Note: the PDK is modified. The flow below ran on IHP SG13G2 with a modified .lib file, in which the cells' delays, pin capacitances and power were randomly rescaled. The results are therefore not those of the original IHP SG13G2. The other PDK files (.lef, .gds, wire RC) are unchanged.

`src/rtl/key_switch_capture.sv`:
```
// key_switch_capture
// Avalon-MM slave that presents debounced pushbuttons (active-low on the pins)
// and slide switches to the CPU. Adds a per-key press capture register, an
// interrupt mask and a wrapping 16-bit press counter.
//
// Ports:
//   clk_clk            : system clock, all logic on the rising edge
//   reset_reset        : synchronous, active-high reset
//   avs_address[1:0]   : word address (0 DATA, 1 IRQ_MASK, 2 EDGE_CAPTURE, 3 PRESS_COUNT)
//   avs_read/avs_write : bus strobes; a write wins when both are asserted
//   avs_writedata[31:0]: write data
//   avs_readdata[31:0] : read data, fixed latency 1, holds when not valid
//   avs_readdatavalid  : one-cycle read data strobe
//   irq                : level interrupt, registered OR of (EDGE_CAPTURE & IRQ_MASK)
//   keys_export        : raw keys, 0 = pressed, asynchronous
//   sw_export          : raw switches, asynchronous
//
// Build option:
//   KEYCAP_SW_DEBOUNCE_EN : defined -> switches get the same debouncer as keys;
//                           undefined -> switches are only 2-flop synchronized.

// Synchronizer plus per-bit debouncer. o_accept pulses in the cycle whose
// rising edge copies the synchronized value into the stable bit.
module key_switch_capture_debounce #(
  parameter int   W               = 1,
  parameter int   DEBOUNCE_CYCLES = 1,
  parameter logic RST_VAL         = 1'b0
) (
  input  logic         i_clk,
  input  logic         i_rst,
  input  logic [W-1:0] i_raw,
  output logic [W-1:0] o_stable,
  output logic [W-1:0] o_accept
);
  localparam int CNT_W = $clog2(DEBOUNCE_CYCLES + 1);
  // The edge that would take the counter to DEBOUNCE_CYCLES is the accept edge.
  localparam logic [CNT_W-1:0] CNT_LAST = CNT_W'(DEBOUNCE_CYCLES - 1);

  logic [W-1:0]     r_sync1;
  logic [W-1:0]     r_sync2;
  logic [W-1:0]     r_stable;
  logic [CNT_W-1:0] r_cnt [W];
  logic [W-1:0]     w_accept;

  // Two-flop synchronizer for the asynchronous pins
  always_ff @(posedge i_clk) begin
    if (i_rst) begin
      r_sync1 <= {W{RST_VAL}};
      r_sync2 <= {W{RST_VAL}};
    end else begin
      r_sync1 <= i_raw;
      r_sync2 <= r_sync1;
    end
  end

  // Accept decode: mismatch that has persisted long enough
  always_comb begin
    w_accept = '0;
    for (int i = 0; i < W; i++) begin
      if ((r_sync2[i] != r_stable[i]) && (r_cnt[i] == CNT_LAST)) begin
        w_accept[i] = 1'b1;
      end else begin
        w_accept[i] = 1'b0;
      end
    end
  end

  // Stable bits and their mismatch counters
  always_ff @(posedge i_clk) begin
    if (i_rst) begin
      r_stable <= {W{RST_VAL}};
      for (int i = 0; i < W; i++) begin
        r_cnt[i] <= '0;
      end
    end else begin
      for (int i = 0; i < W; i++) begin
        if (r_sync2[i] == r_stable[i]) begin
          r_cnt[i] <= '0;
        end else if (w_accept[i]) begin
          r_stable[i] <= r_sync2[i];
          r_cnt[i]    <= '0;
        end else begin
          r_cnt[i] <= r_cnt[i] + 1'b1;
        end
      end
    end
  end

  assign o_stable = r_stable;
  assign o_accept = w_accept;
endmodule

module key_switch_capture #(
  parameter int KEY_W           = 4,
  parameter int SW_W            = 10,
  parameter int DEBOUNCE_CYCLES = 50000
) (
  input  logic              clk_clk,
  input  logic              reset_reset,
  input  logic [1:0]        avs_address,
  input  logic              avs_read,
  output logic [31:0]       avs_readdata,
  output logic              avs_readdatavalid,
  input  logic              avs_write,
  input  logic [31:0]       avs_writedata,
  output logic              irq,
  input  logic [KEY_W-1:0]  keys_export,
  input  logic [SW_W-1:0]   sw_export
);
  logic [KEY_W-1:0] w_key_stable;
  logic [KEY_W-1:0] w_key_accept;
  logic [KEY_W-1:0] w_key_press;
  logic [SW_W-1:0]  w_sw_state;
  logic             w_wr_mask;
  logic             w_wr_edge;
  logic             w_wr_cnt;
  logic [31:0]      w_rd_data;
  logic             w_unused_wdata;

  logic [KEY_W-1:0] r_irq_mask;
  logic [KEY_W-1:0] r_edge_cap;
  logic [15:0]      r_press_cnt;
  logic             r_irq;
  logic [31:0]      r_readdata;
  logic             r_readdatavalid;

  function automatic logic [15:0] popcount(input logic [KEY_W-1:0] v);
    logic [15:0] n;
    n = 16'd0;
    for (int i = 0; i < KEY_W; i++) begin
      n = n + {15'd0, v[i]};
    end
    return n;
  endfunction

  key_switch_capture_debounce #(
    .W(KEY_W), .DEBOUNCE_CYCLES(DEBOUNCE_CYCLES), .RST_VAL(1'b1)
  ) u_key_db (
    .i_clk(clk_clk), .i_rst(reset_reset), .i_raw(keys_export),
    .o_stable(w_key_stable), .o_accept(w_key_accept)
  );

  // An accepted change on a key whose stable bit is 1 (released) is a press.
  assign w_key_press = w_key_accept & w_key_stable;

`ifdef KEYCAP_SW_DEBOUNCE_EN
  logic [SW_W-1:0] w_unused_sw_accept;

  key_switch_capture_debounce #(
    .W(SW_W), .DEBOUNCE_CYCLES(DEBOUNCE_CYCLES), .RST_VAL(1'b0)
  ) u_sw_db (
    .i_clk(clk_clk), .i_rst(reset_reset), .i_raw(sw_export),
    .o_stable(w_sw_state), .o_accept(w_unused_sw_accept)
  );
`else
  logic [SW_W-1:0] r_sw_sync1;
  logic [SW_W-1:0] r_sw_sync2;

  // Switch synchronizer only; no debounce
  always_ff @(posedge clk_clk) begin
    if (reset_reset) begin
      r_sw_sync1 <= '0;
      r_sw_sync2 <= '0;
    end else begin
      r_sw_sync1 <= sw_export;
      r_sw_sync2 <= r_sw_sync1;
    end
  end

  assign w_sw_state = r_sw_sync2;
`endif

  assign w_wr_mask      = avs_write && (avs_address == 2'd1);
  assign w_wr_edge      = avs_write && (avs_address == 2'd2);
  assign w_wr_cnt       = avs_write && (avs_address == 2'd3);
  assign w_unused_wdata = ^avs_writedata;

  // Read data multiplexer
  always_comb begin
    w_rd_data = 32'd0;
    case (avs_address)
      2'd0:    w_rd_data = 32'({w_sw_state, ~w_key_stable});
      2'd1:    w_rd_data = 32'(r_irq_mask);
      2'd2:    w_rd_data = 32'(r_edge_cap);
      2'd3:    w_rd_data = 32'(r_press_cnt);
      default: w_rd_data = 32'd0;
    endcase
  end

  // Mask, edge capture (set beats clear), press counter and interrupt
  always_ff @(posedge clk_clk) begin
    if (reset_reset) begin
      r_irq_mask  <= '0;
      r_edge_cap  <= '0;
      r_press_cnt <= 16'd0;
      r_irq       <= 1'b0;
    end else begin
      if (w_wr_mask) begin
        r_irq_mask <= avs_writedata[KEY_W-1:0];
      end
      if (w_wr_edge) begin
        r_edge_cap <= (r_edge_cap & ~avs_writedata[KEY_W-1:0]) | w_key_press;
      end else begin
        r_edge_cap <= r_edge_cap | w_key_press;
      end
      // A write restarts the count from this cycle's presses.
      if (w_wr_cnt) begin
        r_press_cnt <= popcount(w_key_press);
      end else begin
        r_press_cnt <= r_press_cnt + popcount(w_key_press);
      end
      r_irq <= |(r_edge_cap & r_irq_mask);
    end
  end

  // Read response: latency 1, data held between reads, suppressed by a write
  always_ff @(posedge clk_clk) begin
    if (reset_reset) begin
      r_readdata      <= 32'd0;
      r_readdatavalid <= 1'b0;
    end else if (avs_read && !avs_write) begin
      r_readdata      <= w_rd_data;
      r_readdatavalid <= 1'b1;
    end else begin
      r_readdatavalid <= 1'b0;
    end
  end

  assign avs_readdata      = r_readdata;
  assign avs_readdatavalid = r_readdatavalid;
  assign irq               = r_irq;
endmodule

```
`config.mk`:
```
export PLATFORM = ihp-sg13g2
export DESIGN_NAME = key_switch_capture
export DESIGN_NICKNAME = d
export VERILOG_FILES = /design/src/rtl/key_switch_capture.sv
export SDC_FILE = /design/constraint.sdc
export NUM_CORES = 1
export LEC_CHECK = 0
export ABC_AREA = 0
export BUFFER_PORTS_ARGS = -buffer_cell sg13g2_buf_1
export CAP_MARGIN = 40
export CORE_AREA = 30 30 197 200
export CTS_CLUSTER_DIAMETER = 80
export DETAILED_ROUTE_END_ITERATION = 6
export DIE_AREA = 0 0 227 230
export GPL_TIMING_DRIVEN = 0
export HOLD_SLACK_MARGIN = 0.08
export LIB_FILES = /design/modified/sg13g2_stdcell_typ_1p20V_25C.lib
export PLACE_DENSITY = 0.65
export SLEW_MARGIN = 40
export SYNTH_ARGS = -nofsm -noshare
export SYNTH_HDL_FRONTEND = slang
export SYNTH_SLANG_ARGS = --single-unit
```
`constraint.sdc`:
```
create_clock -name clk_clk -period 3 [get_ports clk_clk]
set_input_delay 0.3 -clock clk_clk [delete_from_list [all_inputs] [get_ports clk_clk]]
set_output_delay 0.3 -clock clk_clk [all_outputs]
set_load 0.02 [all_outputs]
```
`ihp-sg13g2_excerpts/config.mk`:
```
# Excerpt of ihp-sg13g2/config.mk
# The design's config.mk overrides what is set with ?=.
export DONT_USE_CELLS += \
sg13g2_lgcp_1 \
sg13g2_sighold \
sg13g2_slgcp_1 \
sg13g2_dfrbp_2
export MIN_ROUTING_LAYER    ?= Metal2
export MAX_ROUTING_LAYER    ?= Metal5
```
`ihp-sg13g2_excerpts/tech.lef`:
```
# Excerpt of ihp-sg13g2/lef/sg13g2_tech.lef
LAYER Metal2
  TYPE ROUTING ;
  DIRECTION VERTICAL ;
  PITCH 0.48 ;
  WIDTH 0.20 ;
END Metal2
LAYER Metal3
  TYPE ROUTING ;
  DIRECTION HORIZONTAL ;
  PITCH 0.42 ;
  WIDTH 0.20 ;
END Metal3
LAYER Metal4
  TYPE ROUTING ;
  DIRECTION VERTICAL ;
  PITCH 0.48 ;
  WIDTH 0.20 ;
END Metal4
LAYER Metal5
  TYPE ROUTING ;
  DIRECTION HORIZONTAL ;
  PITCH 0.42 ;
  WIDTH 0.20 ;
END Metal5
# Excerpt of ihp-sg13g2/lef/sg13g2_stdcell.lef
SITE CoreSite
  CLASS CORE ;
  SIZE 0.48 BY 3.78 ;
END CoreSite
```
`ihp-sg13g2_excerpts/setRC.tcl`:
```
# Excerpt of ihp-sg13g2/setRC.tcl
# Resistance in kohm and capacitance in pF, per um of wire. Final timing uses extracted values instead.
set_layer_rc -layer Metal2 -resistance 2.53519E-03 -capacitance 1.69121E-04
set_layer_rc -layer Metal3 -resistance 1.54329E-03 -capacitance 1.82832E-04
set_layer_rc -layer Metal4 -resistance 6.31424E-04 -capacitance 1.66454E-04
set_layer_rc -layer Metal5 -resistance 6.84051E-04 -capacitance 8.57431E-05
set_wire_rc -signal -resistance 2.07259E-03 -capacitance 1.73072E-04
set_wire_rc -clock -resistance 2.48603E-03 -capacitance 1.44812E-04
```
`ihp-sg13g2_excerpts/modified/cells.lib`:
```
/* modified .lib (not the original values) */
/* Excerpt of the modified library that the flow read. Cells: for some kinds of gate, the type with
   the most instances after synthesis of run 1. Some cells of the worst setup path after layout of
   run 1 are included. Some of that path's arcs have their delay table, with only the index points
   near the path's slews and loads. Of an arc's conditions, only those that set its delay on the
   path are kept. Further tables are examples, with their first few index points only. Other cells,
   attributes and tables are omitted. */
/* /design/modified/sg13g2_stdcell_typ_1p20V_25C.lib (modified) */
library (sg13g2_stdcell_typ_1p20V_25C) {
  delay_model : table_lookup;
  capacitive_load_unit (1,pf);
  leakage_power_unit : "1pW";
  time_unit : "1ns";
  voltage_unit : "1V";
  nom_voltage : 1.2;
  power_lut_template (POWER_7x7ds1) {
    variable_1 : input_transition_time;
    variable_2 : total_output_net_capacitance;
  }
  lu_table_template (TIMING_DELAY_7x7ds1) {
    variable_1 : input_net_transition;
    variable_2 : total_output_net_capacitance;
  }
  power_lut_template (passive_POWER_7x1ds1) {
    variable_1 : input_transition_time;
  }
  cell (sg13g2_a21oi_1) {
    area : 9.072;
    cell_leakage_power : 80.1339;
    pin (Y) {
      direction : "output";
      function : "!((A1*A2)+B1)";
    }
    pin (A1) {
      direction : "input";
      capacitance : 0.00328517;
    }
    pin (A2) {
      direction : "input";
      capacitance : 0.00332394;
    }
    pin (B1) {
      direction : "input";
      capacitance : 0.00313734;
    }
  }
  cell (sg13g2_a221oi_1) {
    area : 14.5152;
    pin (Y) {
      direction : "output";
      function : "!((A1*A2)+(B1*B2)+C1)";
      timing () {
        related_pin : "A1";
        timing_sense : negative_unate;
        timing_type : combinational;
        when : "(A2 * B1 * !B2 * !C1)";
        cell_rise (TIMING_DELAY_7x7ds1) {
          index_1 ("0.0186, 0.0966, 0.174");
          index_2 ("0.001, 0.0234");
          values ( \
            "0.109994, 0.316571", \
            "0.139191, 0.347934", \
            "0.159455, 0.371576" \
          );
        }
      }
    }
    pin (A1) {
      direction : "input";
      capacitance : 0.00323354;
    }
    pin (A2) {
      direction : "input";
      capacitance : 0.00327269;
    }
    pin (B1) {
      direction : "input";
      capacitance : 0.00318774;
    }
    pin (B2) {
      direction : "input";
      capacitance : 0.00329244;
    }
    pin (C1) {
      direction : "input";
      capacitance : 0.00311293;
    }
  }
  cell (sg13g2_and3_1) {
    area : 12.7008;
    cell_leakage_power : 90.9304;
    pin (X) {
      direction : "output";
      function : "(A*B*C)";
    }
    pin (A) {
      direction : "input";
      capacitance : 0.00327108;
    }
    pin (B) {
      direction : "input";
      capacitance : 0.00324359;
    }
    pin (C) {
      direction : "input";
      capacitance : 0.003254;
    }
  }
  cell (sg13g2_and4_2) {
    area : 16.3296;
    pin (X) {
      direction : "output";
      function : "(A*B*C*D)";
      timing () {
        related_pin : "C";
        timing_sense : positive_unate;
        timing_type : combinational;
        cell_rise (TIMING_DELAY_7x7ds1) {
          index_1 ("0.0186, 0.0966");
          index_2 ("0.001, 0.0468");
          values ( \
            "0.25764, 0.412612", \
            "0.303172, 0.459286" \
          );
        }
      }
    }
    pin (A) {
      direction : "input";
      capacitance : 0.00306203;
    }
    pin (B) {
      direction : "input";
      capacitance : 0.00321543;
    }
    pin (C) {
      direction : "input";
      capacitance : 0.0032126;
    }
    pin (D) {
      direction : "input";
      capacitance : 0.00322126;
    }
  }
  cell (sg13g2_buf_1) {
    area : 7.2576;
    cell_leakage_power : 60.6744;
    pin (X) {
      direction : "output";
      function : "A";
    }
    pin (A) {
      direction : "input";
      capacitance : 0.00230866;
    }
  }
  cell (sg13g2_buf_16) {
    area : 45.36;
    pin (X) {
      direction : "output";
      function : "A";
      timing () {
        related_pin : "A";
        timing_sense : positive_unate;
        timing_type : combinational;
        cell_fall (TIMING_DELAY_7x7ds1) {
          index_1 ("0.0186, 0.0966, 0.174");
          index_2 ("0.001, 0.3744, 0.624");
          values ( \
            "0.0763787, 0.156768, 0.200028", \
            "0.12119, 0.203144, 0.246298", \
            "0.150943, 0.235368, 0.278667" \
          );
        }
      }
    }
    pin (A) {
      direction : "input";
      capacitance : 0.0173909;
    }
  }
  cell (sg13g2_dfrbpq_1) {
    area : 48.9888;
    cell_leakage_power : 326.73;
    pin (Q) {
      direction : "output";
      function : "IQ";
      timing () {
        related_pin : "CLK";
        timing_sense : non_unate;
        timing_type : rising_edge;
        cell_rise (TIMING_DELAY_7x7ds1) {
          index_1 ("0.0186, 0.0966");
          index_2 ("0.001, 0.0234, 0.039");
          values ( \
            "0.164128, 0.232634, 0.278116", \
            "0.203577, 0.272687, 0.318291" \
          );
        }
      }
    }
    pin (CLK) {
      direction : "input";
      capacitance : 0.00304665;
      internal_power () {
        rise_power (passive_POWER_7x1ds1) {
          index_1 ("0.0186, 0.0966");
          values ( \
            "0.0150236, 0.0144983" \
          );
        }
      }
    }
    pin (D) {
      direction : "input";
      capacitance : 0.00156158;
    }
    pin (RESET_B) {
      direction : "input";
      capacitance : 0.00559533;
    }
    ff (IQ,IQN) {
      clear : "RESET_B'";
      clocked_on : "CLK";
      next_state : "D";
    }
  }
  cell (sg13g2_inv_1) {
    area : 5.4432;
    cell_leakage_power : 59.223;
    pin (Y) {
      direction : "output";
      function : "!(A)";
      timing () {
        related_pin : "A";
        timing_sense : negative_unate;
        timing_type : combinational;
        cell_rise (TIMING_DELAY_7x7ds1) {
          index_1 ("0.0186, 0.0966");
          index_2 ("0.001, 0.0234, 0.039");
          values ( \
            "0.0285849, 0.118007, 0.17811", \
            "0.0553684, 0.177057, 0.239555" \
          );
        }
      }
    }
    pin (A) {
      direction : "input";
      capacitance : 0.00329757;
    }
  }
  cell (sg13g2_mux2_1) {
    area : 18.144;
    cell_leakage_power : 160.12;
    pin (X) {
      direction : "output";
      function : "(!S*A0)+(S*A1)";
      timing () {
        related_pin : "S";
        timing_sense : negative_unate;
        timing_type : combinational;
        when : "(A0 * !A1)";
        cell_rise (TIMING_DELAY_7x7ds1) {
          index_1 ("0.0966, 0.174, 0.3294");
          index_2 ("0.001, 0.0234");
          values ( \
            "0.229249, 0.336042", \
            "0.261142, 0.367895", \
            "0.306411, 0.413262" \
          );
        }
      }
    }
    pin (A0) {
      direction : "input";
      capacitance : 0.00325324;
    }
    pin (A1) {
      direction : "input";
      capacitance : 0.00337499;
    }
    pin (S) {
      direction : "input";
      capacitance : 0.00590886;
    }
  }
  cell (sg13g2_nand2_1) {
    area : 7.2576;
    cell_leakage_power : 54.4346;
    pin (Y) {
      direction : "output";
      function : "!(A*B)";
    }
    pin (A) {
      direction : "input";
      capacitance : 0.0026262;
    }
    pin (B) {
      direction : "input";
      capacitance : 0.00271009;
    }
  }
  cell (sg13g2_nand4_1) {
    area : 10.8864;
    pin (Y) {
      direction : "output";
      function : "!(A*B*C*D)";
      timing () {
        related_pin : "A";
        timing_sense : negative_unate;
        timing_type : combinational;
        cell_fall (TIMING_DELAY_7x7ds1) {
          index_1 ("0.0186, 0.0966");
          index_2 ("0.001, 0.0234");
          values ( \
            "0.066285, 0.274004", \
            "0.0966092, 0.312621" \
          );
        }
      }
    }
    pin (A) {
      direction : "input";
      capacitance : 0.00261264;
    }
    pin (B) {
      direction : "input";
      capacitance : 0.00273941;
    }
    pin (C) {
      direction : "input";
      capacitance : 0.00275645;
    }
    pin (D) {
      direction : "input";
      capacitance : 0.0027294;
    }
  }
  cell (sg13g2_nor2_1) {
    area : 7.2576;
    cell_leakage_power : 54.7295;
    pin (Y) {
      direction : "output";
      function : "!(A+B)";
      timing () {
        related_pin : "A";
        timing_sense : negative_unate;
        timing_type : combinational;
        cell_rise (TIMING_DELAY_7x7ds1) {
          index_1 ("0.0186, 0.0966");
          index_2 ("0.001, 0.0234, 0.039");
          values ( \
            "0.0734088, 0.302605, 0.459718", \
            "0.114819, 0.35707, 0.514712" \
          );
        }
      }
      internal_power () {
        related_pin : "B";
        rise_power (POWER_7x7ds1) {
          index_1 ("0.0186, 0.0966, 0.174");
          index_2 ("0.001, 0.0234");
          values ( \
            "0.00347819, 0.00412875", \
            "0.0033483, 0.00373434", \
            "0.00358824, 0.0036999" \
          );
        }
      }
    }
    pin (A) {
      direction : "input";
      capacitance : 0.00270621;
    }
    pin (B) {
      direction : "input";
      capacitance : 0.00259796;
    }
  }
  cell (sg13g2_o21ai_1) {
    area : 9.072;
    cell_leakage_power : 126.64;
    pin (Y) {
      direction : "output";
      function : "!((A1+A2)*B1)";
      timing () {
        related_pin : "A1";
        timing_sense : negative_unate;
        timing_type : combinational;
        cell_rise (TIMING_DELAY_7x7ds1) {
          index_1 ("0.0186, 0.0966");
          index_2 ("0.001, 0.0234");
          values ( \
            "0.0621626, 0.207973", \
            "0.0886739, 0.23811" \
          );
        }
      }
    }
    pin (A1) {
      direction : "input";
      capacitance : 0.00418072;
    }
    pin (A2) {
      direction : "input";
      capacitance : 0.00414234;
    }
    pin (B1) {
      direction : "input";
      capacitance : 0.00397994;
    }
  }
  cell (sg13g2_or2_1) {
    area : 9.072;
    cell_leakage_power : 117.193;
    pin (X) {
      direction : "output";
      function : "(A+B)";
      timing () {
        related_pin : "A";
        timing_sense : positive_unate;
        timing_type : combinational;
        cell_rise (TIMING_DELAY_7x7ds1) {
          index_1 ("0.0186, 0.0966, 0.174");
          index_2 ("0.001, 0.0234, 0.039");
          values ( \
            "0.0732767, 0.159043, 0.215506", \
            "0.12159, 0.208036, 0.264568", \
            "0.152746, 0.240323, 0.296802" \
          );
        }
      }
    }
    pin (A) {
      direction : "input";
      capacitance : 0.00306125;
    }
    pin (B) {
      direction : "input";
      capacitance : 0.00284843;
    }
  }
  cell (sg13g2_tiehi) {
    area : 7.2576;
    cell_leakage_power : 48.7755;
    pin (L_HI) {
      direction : "output";
      function : "1";
    }
  }
  cell (sg13g2_xnor2_1) {
    area : 14.5152;
    cell_leakage_power : 124.651;
    pin (Y) {
      direction : "output";
      function : "!(A^B)";
      timing () {
        related_pin : "A";
        timing_sense : non_unate;
        timing_type : combinational;
        cell_rise (TIMING_DELAY_7x7ds1) {
          index_1 ("0.0186, 0.0966, 0.174");
          index_2 ("0.001, 0.0234");
          values ( \
            "0.0815942, 0.279622", \
            "0.122907, 0.327875", \
            "0.148571, 0.369551" \
          );
        }
      }
      internal_power () {
        related_pin : "B";
        rise_power (POWER_7x7ds1) {
          index_1 ("0.0186, 0.0966, 0.174");
          index_2 ("0.001, 0.0234");
          values ( \
            "0.00851149, 0.00847611", \
            "0.00815069, 0.00831938", \
            "0.00815666, 0.00833429" \
          );
        }
      }
    }
    pin (A) {
      direction : "input";
      capacitance : 0.00713967;
    }
    pin (B) {
      direction : "input";
      capacitance : 0.00646215;
    }
  }
}
```
Results with the modified .lib:
### After elaboration in Yosys (flattened, before gate mapping)

Memories as Yosys holds them, arrays and structs flattened.
Cells that the tools add are included.

* equal/unequal tests: 15
* divide/modulo/power cells: 0
* bitwise gates (word level): 23
* mux-type cells: 66
* multiply operators: 0
* reduce and logical (&&, ||, !) cells: 15
* magnitude comparators: 0
* shifts and indexed selects: 0
* add/subtract/negate cells: 8

Operators with widths (number)
* $mux 16: 13
* $pmux 32 s4: 1
* $add 16x1->16 const B: 4
* $eq 16x16->1 const B: 4
* $mux 1: 51
* $add 16x4->16: 1
* $and 4x4->4: 3
* $or 1x1->1: 12
* $logic_and 1x1->1: 8
* $not 4->4: 2
* $or 4x4->4: 2
* $reduce_and 2->1: 4
* $add 3x1->4: 1
* $eq 1x1->1: 4
* $eq 2x2->1 const B: 2
* $mux 4: 1
* $ne 1x1->1: 4
* $not 1->1: 4
* $reduce_or 4->1: 1
* $add 2x1->3: 1
* $add 1x1->2: 1
* $eq 2x1->1 const B: 1
* $logic_not 2->1: 1
* $logic_not 1->1: 1

* bits of input ports: 52
* memories: 1
* bits in latches: 0
* RAM bits: 64
* output and inout port bits: 34
* flip-flop bits (word level): 90
* bits in read-only memories: 0

Memory list
* u_key_db.r_cnt: depth 4, bits a word 16, rd ports 4, clocked after Yosys merged registers in 0, wr ports 4, RTL line 42 `logic [CNT_W-1:0] r_cnt [W];`

### Depth between registers and ports, before layout

Gate-level depths: netlist of run 1.

* depth after elaboration: 9
* mapped depth: 12
* depth with buffers taken out: 8

### Modules after synthesis

Synthesis of run 1 repeated with hierarchy kept, for this count alone.

* cells, all modules: 714
* area total of the unflattened synthesis: 12471.5 um2

By module, submodules not included
* key_switch_capture_debounce: area each 6920.1 um2, cells an instance 388, instances 1
* key_switch_capture: area each 5551.4 um2, cells an instance 326, instances 1

### Worst setup path before layout of run 1

OpenSTA, ideal clock, no wires.

* kind: flip-flop to flip-flop
* from: memory u_key_db.r_cnt[0][50] in the netlist's numbering
* to: register r_press_cnt[15]
* stages on the path, launching flop included: 11
* library setup time: 129 ps
* arrival: 2340 ps
* path buffers: 2
* path slack: 531 ps
* cells stage by stage: dfrbpq_1 -> and4_2 -> and4_2 -> nand4_1 -> buf_4 -> nor4_2 -> nor3_2 -> a221oi_1 -> buf_4 -> nand4_1 -> mux2_1

RTL lines
* start: declaration: RTL line 42
* end signal: assignment: RTL line 208 `r_press_cnt <= popcount(w_key_press);`
* end signal: assignment: RTL line 210 `r_press_cnt <= r_press_cnt + popcount(w_key_press);`
* end: declaration: RTL line 122 `logic [15:0] r_press_cnt;`

### Use of the excerpt's cells after synthesis of run 1

Instances and area
* dfrbpq_1: number 138, area 6760.5 um2
* nor2_1: number 99, area 718.5 um2
* nand2_1: number 65, area 471.7 um2
* xnor2_1: number 40, area 580.6 um2
* buf_1: number 40, area 290.3 um2
* inv_1: number 26, area 141.5 um2
* o21ai_1: number 24, area 217.7 um2
* a21oi_1: number 23, area 208.7 um2
* or2_1: number 18, area 163.3 um2
* and3_1: number 11, area 139.7 um2
* nand4_1: number 11, area 119.8 um2
* a221oi_1: number 6, area 87.1 um2
* mux2_1: number 5, area 90.7 um2
* and4_2: number 2, area 32.7 um2
* buf_16: number 1, area 45.4 um2
* tiehi: number 1, area 7.3 um2
* types not in the excerpt (21): number 187, area 2238.4 um2
* all cells: number 697, area 12313.8 um2

### Worst setup path after layout of run 1, arc by arc

Loads are pin plus wire capacitance. Wire resistance can move a delay away from a plain table lookup.

* kind: flip-flop to flip-flop
* launch clock arrival: 0.4615 ns

Arcs
* dfrbpq_1: timing arc CLK->Q, edges rise->rise, input wire delay 0.0000 ns, input transition 0.0277 ns, load capacitance 0.0176 pF, cell delay 0.2194 ns, output arrival 0.6809 ns
* and4_2: timing arc C->X, edges rise->rise, input wire delay 0.0001 ns, input transition 0.0830 ns, load capacitance 0.0140 pF, cell delay 0.3393 ns, output arrival 1.0203 ns
* and4_2: timing arc A->X, edges rise->rise, input wire delay 0.0003 ns, input transition 0.0965 ns, load capacitance 0.0104 pF, cell delay 0.3057 ns, output arrival 1.3262 ns
* nand4_1: timing arc B->Y, edges rise->fall, input wire delay 0.0002 ns, input transition 0.0869 ns, load capacitance 0.0052 pF, cell delay 0.1492 ns, output arrival 1.4756 ns
* buf_4: timing arc A->X, edges fall->fall, input wire delay 0.0000 ns, input transition 0.1362 ns, load capacitance 0.0297 pF, cell delay 0.1607 ns, output arrival 1.6363 ns
* buf_16: timing arc A->X, edges fall->fall, input wire delay 0.0004 ns, input transition 0.0480 ns, load capacitance 0.0163 pF, cell delay 0.0966 ns, output arrival 1.7333 ns
* buf_2: timing arc A->X, edges fall->fall, input wire delay 0.0001 ns, input transition 0.0243 ns, load capacitance 0.0372 pF, cell delay 0.1356 ns, output arrival 1.8690 ns
* o21ai_1: timing arc A1->Y, edges fall->rise, input wire delay 0.0006 ns, input transition 0.0834 ns, load capacitance 0.0081 pF, cell delay 0.1315 ns, output arrival 2.0010 ns
* nand4_1: timing arc C->Y, edges rise->fall, input wire delay 0.0001 ns, input transition 0.1071 ns, load capacitance 0.0086 pF, cell delay 0.1960 ns, output arrival 2.1972 ns
* a221oi_1: timing arc A1->Y, edges fall->rise, input wire delay 0.0001 ns, input transition 0.1728 ns, load capacitance 0.0098 pF, cell delay 0.2428 ns, output arrival 2.4401 ns
* buf_4: timing arc A->X, edges rise->rise, input wire delay 0.0002 ns, input transition 0.1921 ns, load capacitance 0.0108 pF, cell delay 0.1882 ns, output arrival 2.6285 ns
* buf_4: timing arc A->X, edges rise->rise, input wire delay 0.0001 ns, input transition 0.0440 ns, load capacitance 0.0411 pF, cell delay 0.1418 ns, output arrival 2.7704 ns
* nand4_1: timing arc A->Y, edges rise->fall, input wire delay 0.0007 ns, input transition 0.0681 ns, load capacitance 0.0082 pF, cell delay 0.1544 ns, output arrival 2.9256 ns
* mux2_1: timing arc S->X, edges fall->rise, input wire delay 0.0001 ns, input transition 0.1554 ns, load capacitance 0.0036 pF, cell delay 0.2658 ns, output arrival 3.1915 ns

* arrival: 3.1915 ns
* data required time: 3.3333 ns
* path slack: 0.1418 ns

Results with the modified .lib:
==> reports/qor.txt, run 1 <==
Least-Margin Pin Slew - 0.6032 ns
Commonest cells post-synth - 138 x dfrbpq_1, 99 x nor2_1, 65 x nand2_1, 40 x buf_1, 40 x xnor2_1
Top Ports - 86
Net Sw Frac - 12.67%
Mapped Area - 0.01231 sq mm
Syn Inst Count - 697
GPL Wtd Cong - 0.5022
Yosys top cell area share - 54.90%
FF/Latch Area - 0.006762 sq mm
CORE AREA - 0.02770 sq mm
Area used by multi-input combinational logic - 0.004913 sq mm
Comb pwr share - 2.3%
Clock Path Buffers - 3
N_taps - 0
Routed Antenna Nets - 0
FILL cells - 1482
Complex-gate fraction of the synthesized area - 5.904%
First-pass GRT wire length - 32660 microns
Die Y - 230 microns
Crit path launch type - register
Required @ worst endpoint - 3.33 ns
Net Switching - 764.8 uW
DR WL/cell - 20.90 microns
Setup slack, reg-to-reg - 0.14 ns
Clock Latency Late Sink - 0.47 ns
Crit path largest cell delay - 0.34 ns
Max Cap Viol - 0
DRC Markers - 0
Area leader, netlist - dfrbpq_1
Worst-path fanout max - 8
Die Wd - 227 microns
Prevailing post-synth register cell - dfrbpq_1
Crit path DAT - 3.19 ns
FP Rows - 44
Max-fanout violation count - 1
Leakage - 664.5 nW
Crit-path cells - and4_2 -> and4_2 -> nand4_1 -> buf_4 -> buf_16 -> buf_2 -> o21ai_1 -> nand4_1 -> a221oi_1 -> buf_4 -> buf_4 -> nand4_1 -> mux2_1
Port Buf Inserts - 38
Number of antenna diodes - 0
Initial antenna violation count - 0
Worst r2r src - u_key_db.r_cnt[0][50]$_SDFF_PN0_
Area growth syn-to-layout - 27.76%
Simple-Gate Fraction of Synth Area - 23.59%
GRT Overall Usage - 5.438%
Slew Limit Fails - 0
Via density - 5.124
Synth Register Bits - 138
Detailed placement HPWL - 15440 microns
Worst slack at placement - -0.2498 ns
Number of global-route vias before repair - 5227
CP endpoint kind - register
H-Tree Depth - 5
Drt pass-1 iters - 4
DIE AREA - 0.05221 sq mm
Worst hold path type - in -> reg
Final worst path period share - 95.27%
CTS sink cnt - 138
Part of the power in registers - 56.3%
Iter 0 DRT Violations - 175
Top cells by area, synth - dfrbpq_1 55%, nor2_1 5.8%, xnor2_1 4.7%, nand2_1 3.8%, xor2_1 3.4%
CTS Root Cell - buf_8
Status - finished, violations left
Slew margin rel. - 75.94%
Initial Utilization - 44.45%
Crit path time final - 2.858 ns
RSZ-0062 raised after global routing - true
Pin count of the biggest net entering global routing - 17
Avg Cell Area, Syn - 17.67 sq um
FMAX - 0.3499 GHz
Worst r2r path cells - 13
Worst-path clk slew - 0.03 ns
WHS Path Cells - 4
Via count - 5063
Clock power share - 41.4%
Final setup viols - 0
Failing checks - fanout limit
TritonCTS clock tree - built
Cell-internal power - 5.273 mW
Hold Path Sink - r_edge_cap[0]$_SDFF_PP0_
Num CTS Buffers - 49
Largest family of logic cells by synthesized area - simple AND/OR/NAND/NOR gates
Register area share after synthesis - 54.90%
Most numerous cell in the Yosys netlist - dfrbpq_1
Power density cells - 383.8 mW/mm^2
Max Clock Skew - 0.007948 ns
CP max-delay cell - and4_2
VDD IR max - 0.01052 V
Setup TNS - 0 ns
Post-synthesis xor/xnor area fraction - 8.134%
Share of cells above drive strength 1 - 7.996%
Gr ovfl total - 0
Synth warn - 1
HP Start - avs_writedata[0]
Nets@finish - 1032
Reg2reg end - r_press_cnt[15]$_SDFF_PP0_
Fin. Hold Viols - 0
Synth unique cells - 37
WL final - 20650 microns
Mux contribution to synthesized area - 1.974%
CP Class - reg -> reg
Final WS setup - 0.1418 ns
stage by stage:
| stage | util (%) | area [sq um] | instances | power, mW | hold WS, ns |
|---|---|---|---|---|---|
| floorplan | - | 13420 | 849 | 3.520 | 0.2692 |
| global placement | 49.43 | 13690 | 887 | 3.546 | 0.2741 |
| detailed placement | 50.01 | 13850 | 909 | 3.552 | 0.2748 |
| CTS | 56.58 | 15670 | 985 | 6.070 | 0.1518 |
| global route | 56.79 | 15730 | 988 | 6.182 | 0.1717 |
| finish | 56.79 | 15730 | 988 | 6.038 | 0.1651 |
logic make-up (layout without fill, tap and decap cells):
family	count (synthesis)	after routing
other	2	154
DFF	138	138
buffers and inverters	79	218
AOI/OAI and AO/OA	72	72
xor gates and xnor gates	69	69
and+or+nand+nor	328	328
muxes	9	9
placed cells by master (no fill, tap or decap), drive strengths merged, types with 11 or more instances in the layout:
master and instances:
nor3 15, nand2 65, nand4 11, xor2 29
dfrbpq 138, nand2b 12, a22oi 15, nor2b 23
xnor2 40, tielo 16, nor4 13, or2 18
nor2 99, and3 12, inv 36, dlygate4sd3 14
buf 167, nand3 37, a21oi 23, tiehi 138
o21ai 24
worst max-delay path by stage:
| stage | start | end | slack [ns] | cells after the start |
|---|---|---|---|---|
| 6_report | u_key_db.r_cnt[0][50]$_SDFF_PN0_ | r_press_cnt[15]$_SDFF_PP0_ | 0.14 | 13 |
| 5_1_grt | u_key_db.r_cnt[0][61]$_SDFF_PN0_ | r_press_cnt[15]$_SDFF_PP0_ | -0.02 | 13 |
| 3_5_place_dp | u_key_db.r_cnt[0][48]$_SDFF_PN0_ | r_press_cnt[15]$_SDFF_PP0_ | -0.25 | 13 |
| 3_3_place_gp | u_key_db.r_cnt[0][48]$_SDFF_PN0_ | r_press_cnt[15]$_SDFF_PP0_ | 0.19 | 11 |
| 2_1_floorplan | u_key_db.r_cnt[0][50]$_SDFF_PN0_ | r_press_cnt[15]$_SDFF_PP0_ | 0.53 | 10 |
| 4_1_cts | u_key_db.r_cnt[0][48]$_SDFF_PN0_ | r_press_cnt[15]$_SDFF_PP0_ | 0.004 | 13 |
flip-flops by register name, indices dropped and copies added, names as in the netlist:
| register | cells |
|---|---|
| r_irq_mask | 4 |
| u_key_db.r_sync1 | 4 |
| u_key_db.r_cnt | 64 |
| r_edge_cap | 4 |
| u_key_db.o_stable | 4 |
| avs_readdatavalid | 1 |
| avs_readdata | 16 |
| r_sw_sync1 | 10 |
| u_key_db.r_sync2 | 4 |
| r_press_cnt | 16 |
| r_sw_sync2 | 10 |
| irq | 1 |
cell type report:
cell class / count / area share, %
tie: 154 / 7.104
sequential: 138 / 42.98
timing repair buffer: 80 / 4.567
clock buffer: 49 / 9.561
clock inverter: 10 / 0.3460
multi-input combinational: 478 / 31.23
inverter: 26 / 0.8995
buffer: 53 / 3.310
power groups by stage:
stage          combinational [mW]  clock, mW  sequential, mW
2_1_floorplan              0.0888          0            3.43
3_3_place_gp                0.115          0            3.43
3_5_place_dp                0.121          0            3.43
4_1_cts                     0.134       2.54            3.40
5_1_grt                     0.154       2.63            3.40
6_report                    0.138       2.50            3.40
critical path, delay by kind of cell, from the launching register on:
kind	cells	cell delay, ns
AOI/OAI and AO/OA	2	0.37
buffers and inverters	5	0.73
DFF	1	0.22
muxes	1	0.27
and+or+nand+nor	5	1.15
layer usage:
metal	track usage, %	up-vias	routed length, microns
Metal3	8.700	46	8807
Metal5	0	-	41
Metal4	0.1449	5	345
Metal2	13.43	2159	11460
Metal1	-	2853	-
timing repair:
item	in CTS	in global routing
endpoints found under the setup margin	6	6
pin swaps	4	7
endpoints found under the hold margin	14	0
hold buffers	14	0
resized for setup	2	7
setup buffers	3	3
Note: power is estimated with default switching activity, not from simulation.
==> inputs of run 2 (changes only) <==
- CORE_AREA: 30 30 197 200 -> 20 20 187 190
- DIE_AREA: 0 0 227 230 -> 0 0 207 210
Results with the modified .lib:
==> run 2 against run 1 <==
  * The run still ends with fanout limit unresolved
  * Sequential cell count is the same
  * Combinational power is essentially flat
  * Final cell count grew 0.20%
  * Worst hold slack lost 0.068 ns
  * First-iteration DRC count grew 15%
  * Clock skew grew 0.015 ns
  * Critical path type unchanged
  * Largest cell class unchanged
  * Highest routed layer is now Metal4
==> reports/qor.txt, run 2 (synthesis gave the netlist of run 1 again) <==
Via density - 5.115
Final setup viols - 0
Worst hold path type - in -> reg
Detailed placement HPWL - 14940 microns
Slew Limit Fails - 0
TritonCTS clock tree - built
VDD IR max - 0.003649 V
N_taps - 0
Failing checks - fanout limit
RSZ-0062 raised after global routing - false
Via count - 5064
Routed length on Metal3 - 8833 microns
CORE AREA - 0.02770 sq mm
Top sig layer - Metal4
GRT Overall Usage - 6.446%
Drt pass-1 iters - 4
Crit path DAT - 3.16 ns
Crit path time final - 2.823 ns
Gr ovfl total - 0
Top Ports - 86
Iter 0 DRT Violations - 201
Max-fanout violation count - 1
Power density cells - 383.8 mW/mm^2
Area growth syn-to-layout - 27.80%
DR WL/cell - 20.33 microns
Port Buf Inserts - 38
DIE AREA - 0.04347 sq mm
Crit path launch type - register
Least-Margin Pin Slew - 0.5812 ns
Finished Core Util - 56.81%
Worst-path fanout max - 8
CP endpoint kind - register
Most frequent cells in the layout - 138 x tiehi, 137 x dfrbpq_1, 104 x buf_1
Power Total - 6.041 mW
Fin area - 0.01574 sq mm
CTS sink cnt - 138
GPL Wtd Cong - 0.4938
First-pass GRT wire length - 32720 microns
Commonest non-fill, non-tap cell in the layout - tiehi
Pin count of the biggest net entering global routing - 17
Die Wd - 207 microns
Die Y - 210 microns
FP Rows - 44
Initial antenna violation count - 0
Nets@finish - 1034
Number of antenna diodes - 0
CP Class - reg -> reg
Routed Antenna Nets - 0
Clock Latency Late Sink - 0.47 ns
Required @ worst endpoint - 3.34 ns
Final worst path period share - 94.10%
Metal2 WL - 10950 microns
Biggest register - u_key_db.r_cnt
Status - finished, violations left
Clock Path Buffers - 3
Worst-path clk slew - 0.03 ns
DRC Markers - 0
Initial Utilization - 44.45%
Hold_ws - 0.09740 ns
FMAX - 0.3542 GHz
DP Area - 0.01385 sq mm
Fin. Hold Viols - 0
WL final - 20130 microns
CTS Root Cell - buf_8
Number of global-route vias before repair - 5401
H-Tree Depth - 5
Max Clock Skew - 0.02308 ns
Slew margin rel. - 76.82%
Num CTS Buffers - 49
Share of cells above drive strength 1 - 7.980%
Number of flip-flops in the largest register - 64
DR WL Metal4 - 341 microns
Max Cap Viol - 0
Leakage - 660.3 nW
run 2: routing by layer:
metal / GRT usage, % / up-vias
Metal1: - / 2869
Metal2: 15.76 / 2125
Metal3: 10.48 / 70
Metal4: 0.06046 / 0
Metal5: 0 / -
run 2: critical path: stages, from the launching register on:
cell and delay [ns]:
dfrbpq_1 0.22, and4_2 0.32, and4_2 0.31, nand4_1 0.15
buf_4 0.15, buf_16 0.10, buf_2 0.14, o21ai_1 0.13
nand4_1 0.20, a221oi_1 0.24, buf_4 0.19, buf_4 0.14
nand4_1 0.16, mux2_1 0.25
run 2: cell type report:
cell class	count	area, sq um
clock buffer	49	1504
clock inverter	10	54.43
inverter	26	141.5
fill	1501	11960
multi-input combinational	478	4895
sequential	138	6762
buffer	53	520.7
tie	154	1118
timing repair buffer	82	742.1
run 2: path summary, 6_finish.rpt:
| check | from | to | slack (ns) | depth (start not counted) |
|---|---|---|---|---|
| min | keys_export[2] | u_key_db.r_sync1[2]$_SDFF_PP1_ | 0.1 | 2 |
| max reg2reg | u_key_db.r_cnt[0][50]$_SDFF_PN0_ | r_press_cnt[15]$_SDFF_PP0_ | 0.18 | 13 |
| min reg2reg | r_sw_sync2[5]$_SDFF_PP0_ | avs_readdata[9]$_SDFFE_PP0P_ | 0.27 | 2 |
| max | u_key_db.r_cnt[0][50]$_SDFF_PN0_ | r_press_cnt[15]$_SDFF_PP0_ | 0.18 | 13 |
run 2: power by group:
| group | total (mW) | switching, mW | internal (mW) |
|---|---|---|---|
| combinational | 0.137 | 0.0777 | 0.0590 |
| sequential | 3.40 | 0.00513 | 3.39 |
| clock | 2.51 | 0.686 | 1.82 |
run 2: timing repair:
action                     in CTS  in global routing
setup buffers                   3                  6
resized for setup               1                  6
hold endpoints to repair       13                  0
pin swaps                       2                  9
hold buffers                   13                  0
cloned                          0                  0
setup endpoints to repair       4                  9
run 2: per-stage QoR:
step	cells	setup TNS, ns	setup WS [ns]
finish	990	0	0.1770
global placement	887	0	0.2480
floorplan	849	0	0.5306
CTS	984	0	0.009299
detailed placement	909	-0.4843	-0.1406
global route	990	0	0.006054
==> inputs of run 3 (changes only) <==
- MAX_ROUTING_LAYER: unset -> Metal4
Results with the modified .lib:
==> run 3 against run 2 <==
  * The flow still finishes with violations (fanout limit)
  * Count of clock-buffer cells in the layout stayed put
  * Sequential share of layout area hardly changed
  * Final area hardly changed
  * Final cell count stayed put
  * Sequential power hardly changed
  * Critical path depth stayed put
  * Utilization hardly changed
  * Global-route usage is 2.5 points higher
  * Clock power hardly changed
  * Wire length is 0.27% higher
  * Die area stayed put
  * Combinational power hardly changed
  * Largest power group unchanged
==> reports/qor.txt, run 3 (synthesis gave the netlist of run 1 again) <==
Status - finished, violations left
Failing checks - fanout limit
Max Cap Viol - 0
Crit path time final - 2.814 ns
Biggest register - u_key_db.r_cnt
Num CTS Buffers - 49
Crit-path cells - and4_2 -> and4_2 -> nand4_1 -> buf_4 -> buf_16 -> buf_2 -> o21ai_1 -> nand4_1 -> a221oi_1 -> buf_4 -> buf_4 -> nand4_1 -> mux2_1
N_taps - 0
VDD IR max - 0.003676 V
Via count - 5093
Crit path launch type - register
Buffers & Inverters on Critical Path - 5
Worst hold path type - in -> reg
FMAX - 0.3553 GHz
CP Class - reg -> reg
Fin. Hold Viols - 0
FF/Latch Area - 0.006762 sq mm
Detailed placement HPWL - 14940 microns
Crit path largest cell delay - 0.32 ns
Pin count of the biggest net entering global routing - 17
GRT Overall Usage - 8.927%
Die Y - 210 microns
Worst-path clk slew - 0.03 ns
Iter 0 DRT Violations - 192
Worst slack at placement - -0.1406 ns
Crit path max-delay family - simple AND/OR/NAND/NOR gates
Die Wd - 207 microns
Most frequent cells in the layout - 138 x tiehi, 137 x dfrbpq_1, 104 x buf_1
Slew Limit Fails - 0
Max-fanout violation count - 1
WL final - 20180 microns
Area growth syn-to-layout - 27.89%
Drt pass-1 iters - 4
FILL cells - 1500
H-Tree Depth - 5
Top Ports - 86
Clock Latency Late Sink - 0.47 ns
GPL Wtd Cong - 0.6105
Final worst path period share - 93.81%
CTS sink cnt - 138
Leakage - 659.7 nW
Initial antenna violation count - 0
Crit path DAT - 3.15 ns
Share of cells above drive strength 1 - 8.081%
Final setup viols - 0
Hold_ws - 0.08902 ns
Required @ worst endpoint - 3.33 ns
Clock Path Buffers - 3
First-pass GRT wire length - 32810 microns
Power density cells - 383.6 mW/mm^2
Number of flip-flops in the largest register - 64
Least-Margin Pin Slew - 0.5601 ns
CP endpoint kind - register
TritonCTS clock tree - built
DR WL/cell - 20.39 microns
Commonest non-fill, non-tap cell in the layout - tiehi
RSZ-0062 raised after global routing - false
CTS Root Cell - buf_8
Slew margin rel. - 77.66%
DRC Markers - 0
DIE AREA - 0.04347 sq mm
Max Clock Skew - 0.01021 ns
CP max-delay cell - and4_2
Routed Antenna Nets - 0
Number of global-route vias before repair - 5430
Area used by multi-input combinational logic - 0.004906 sq mm
Via density - 5.144
Initial Utilization - 44.45%
CORE AREA - 0.02770 sq mm
Gr ovfl total - 0
Number of antenna diodes - 0
Port Buf Inserts - 38
FP Rows - 44
Final WS setup - 0.1856 ns
Nets@finish - 1034
Worst-path fanout max - 8
[run 3: cell types whose count changed in the layout (fill, tap and decap cells not counted)]
cell and change:
nor4_1 -1, nor4_2 +1
[run 3: stage by stage]
step	area [sq um]	cells	util [%]	setup TNS, ns	power (mW)
2_1_floorplan	13420	849	-	0	3.520
3_3_place_gp	13690	887	49.43	0	3.545
3_5_place_dp	13850	909	50.01	-0.4843	3.552
4_1_cts	15650	984	56.48	0	6.067
5_1_grt	15750	990	56.85	0	6.183
6_report	15750	990	56.85	0	6.041
[run 3: worst paths after layout]
| kind | start | end | slack, ns | cells after the start |
|---|---|---|---|---|
| worst min-delay path | keys_export[2] | u_key_db.r_sync1[2]$_SDFF_PP1_ | 0.09 | 2 |
| worst min register to register | r_sw_sync2[0]$_SDFF_PP0_ | avs_readdata[4]$_SDFFE_PP0P_ | 0.28 | 2 |
| worst max-delay path | u_key_db.r_cnt[0][50]$_SDFF_PN0_ | r_press_cnt[15]$_SDFF_PP0_ | 0.19 | 13 |
| worst max register to register | u_key_db.r_cnt[0][50]$_SDFF_PN0_ | r_press_cnt[15]$_SDFF_PP0_ | 0.19 | 13 |
[run 3: report_power, final]
part / total (mW) / switching [mW] / internal (mW)
registers: 3.40 / 0.00509 / 3.39
clock network: 2.51 / 0.686 / 1.82
logic: 0.137 / 0.0776 / 0.0590
[run 3: layer usage]
| metal | vias up | part of all wire, % | GRT usage (%) | wire length (microns) |
|---|---|---|---|---|
| Metal1 | 2869 | - | - | - |
| Metal2 | 2153 | 55 | 15.87 | 11060 |
| Metal3 | 71 | 44 | 10.45 | 8825 |
| Metal4 | 0 | 1.5 | 0.06046 | 296 |
| Metal5 | - | 0 | - | 0 |
[run 3: timing repair]
action	CTS	global route
setup buffers	3	6
endpoints found under the hold margin	13	0
pin swaps	2	9
hold buffers	13	0
resized for setup	1	7
endpoints found under the setup margin	4	9
[run 3: worst register-to-register path, stage delays in order, from the launching register on]
cell and delay (ns):
dfrbpq_1 0.22, and4_2 0.32, and4_2 0.31, nand4_1 0.15
buf_4 0.15, buf_16 0.10, buf_2 0.14, o21ai_1 0.13
nand4_1 0.19, a221oi_1 0.24, buf_4 0.19, buf_4 0.14
nand4_1 0.16, mux2_1 0.25
[run 3: final cells by class]
cell class	count	share of cell area [%]
Sequential cell	138	42.94
Multi-Input combinational cell	478	31.15
Clock buffer	49	9.551
Tie cell	154	7.097
Timing Repair Buffer	82	4.712
Buffer	53	3.306
Inverter	26	0.8986
Clock inverter	10	0.3456
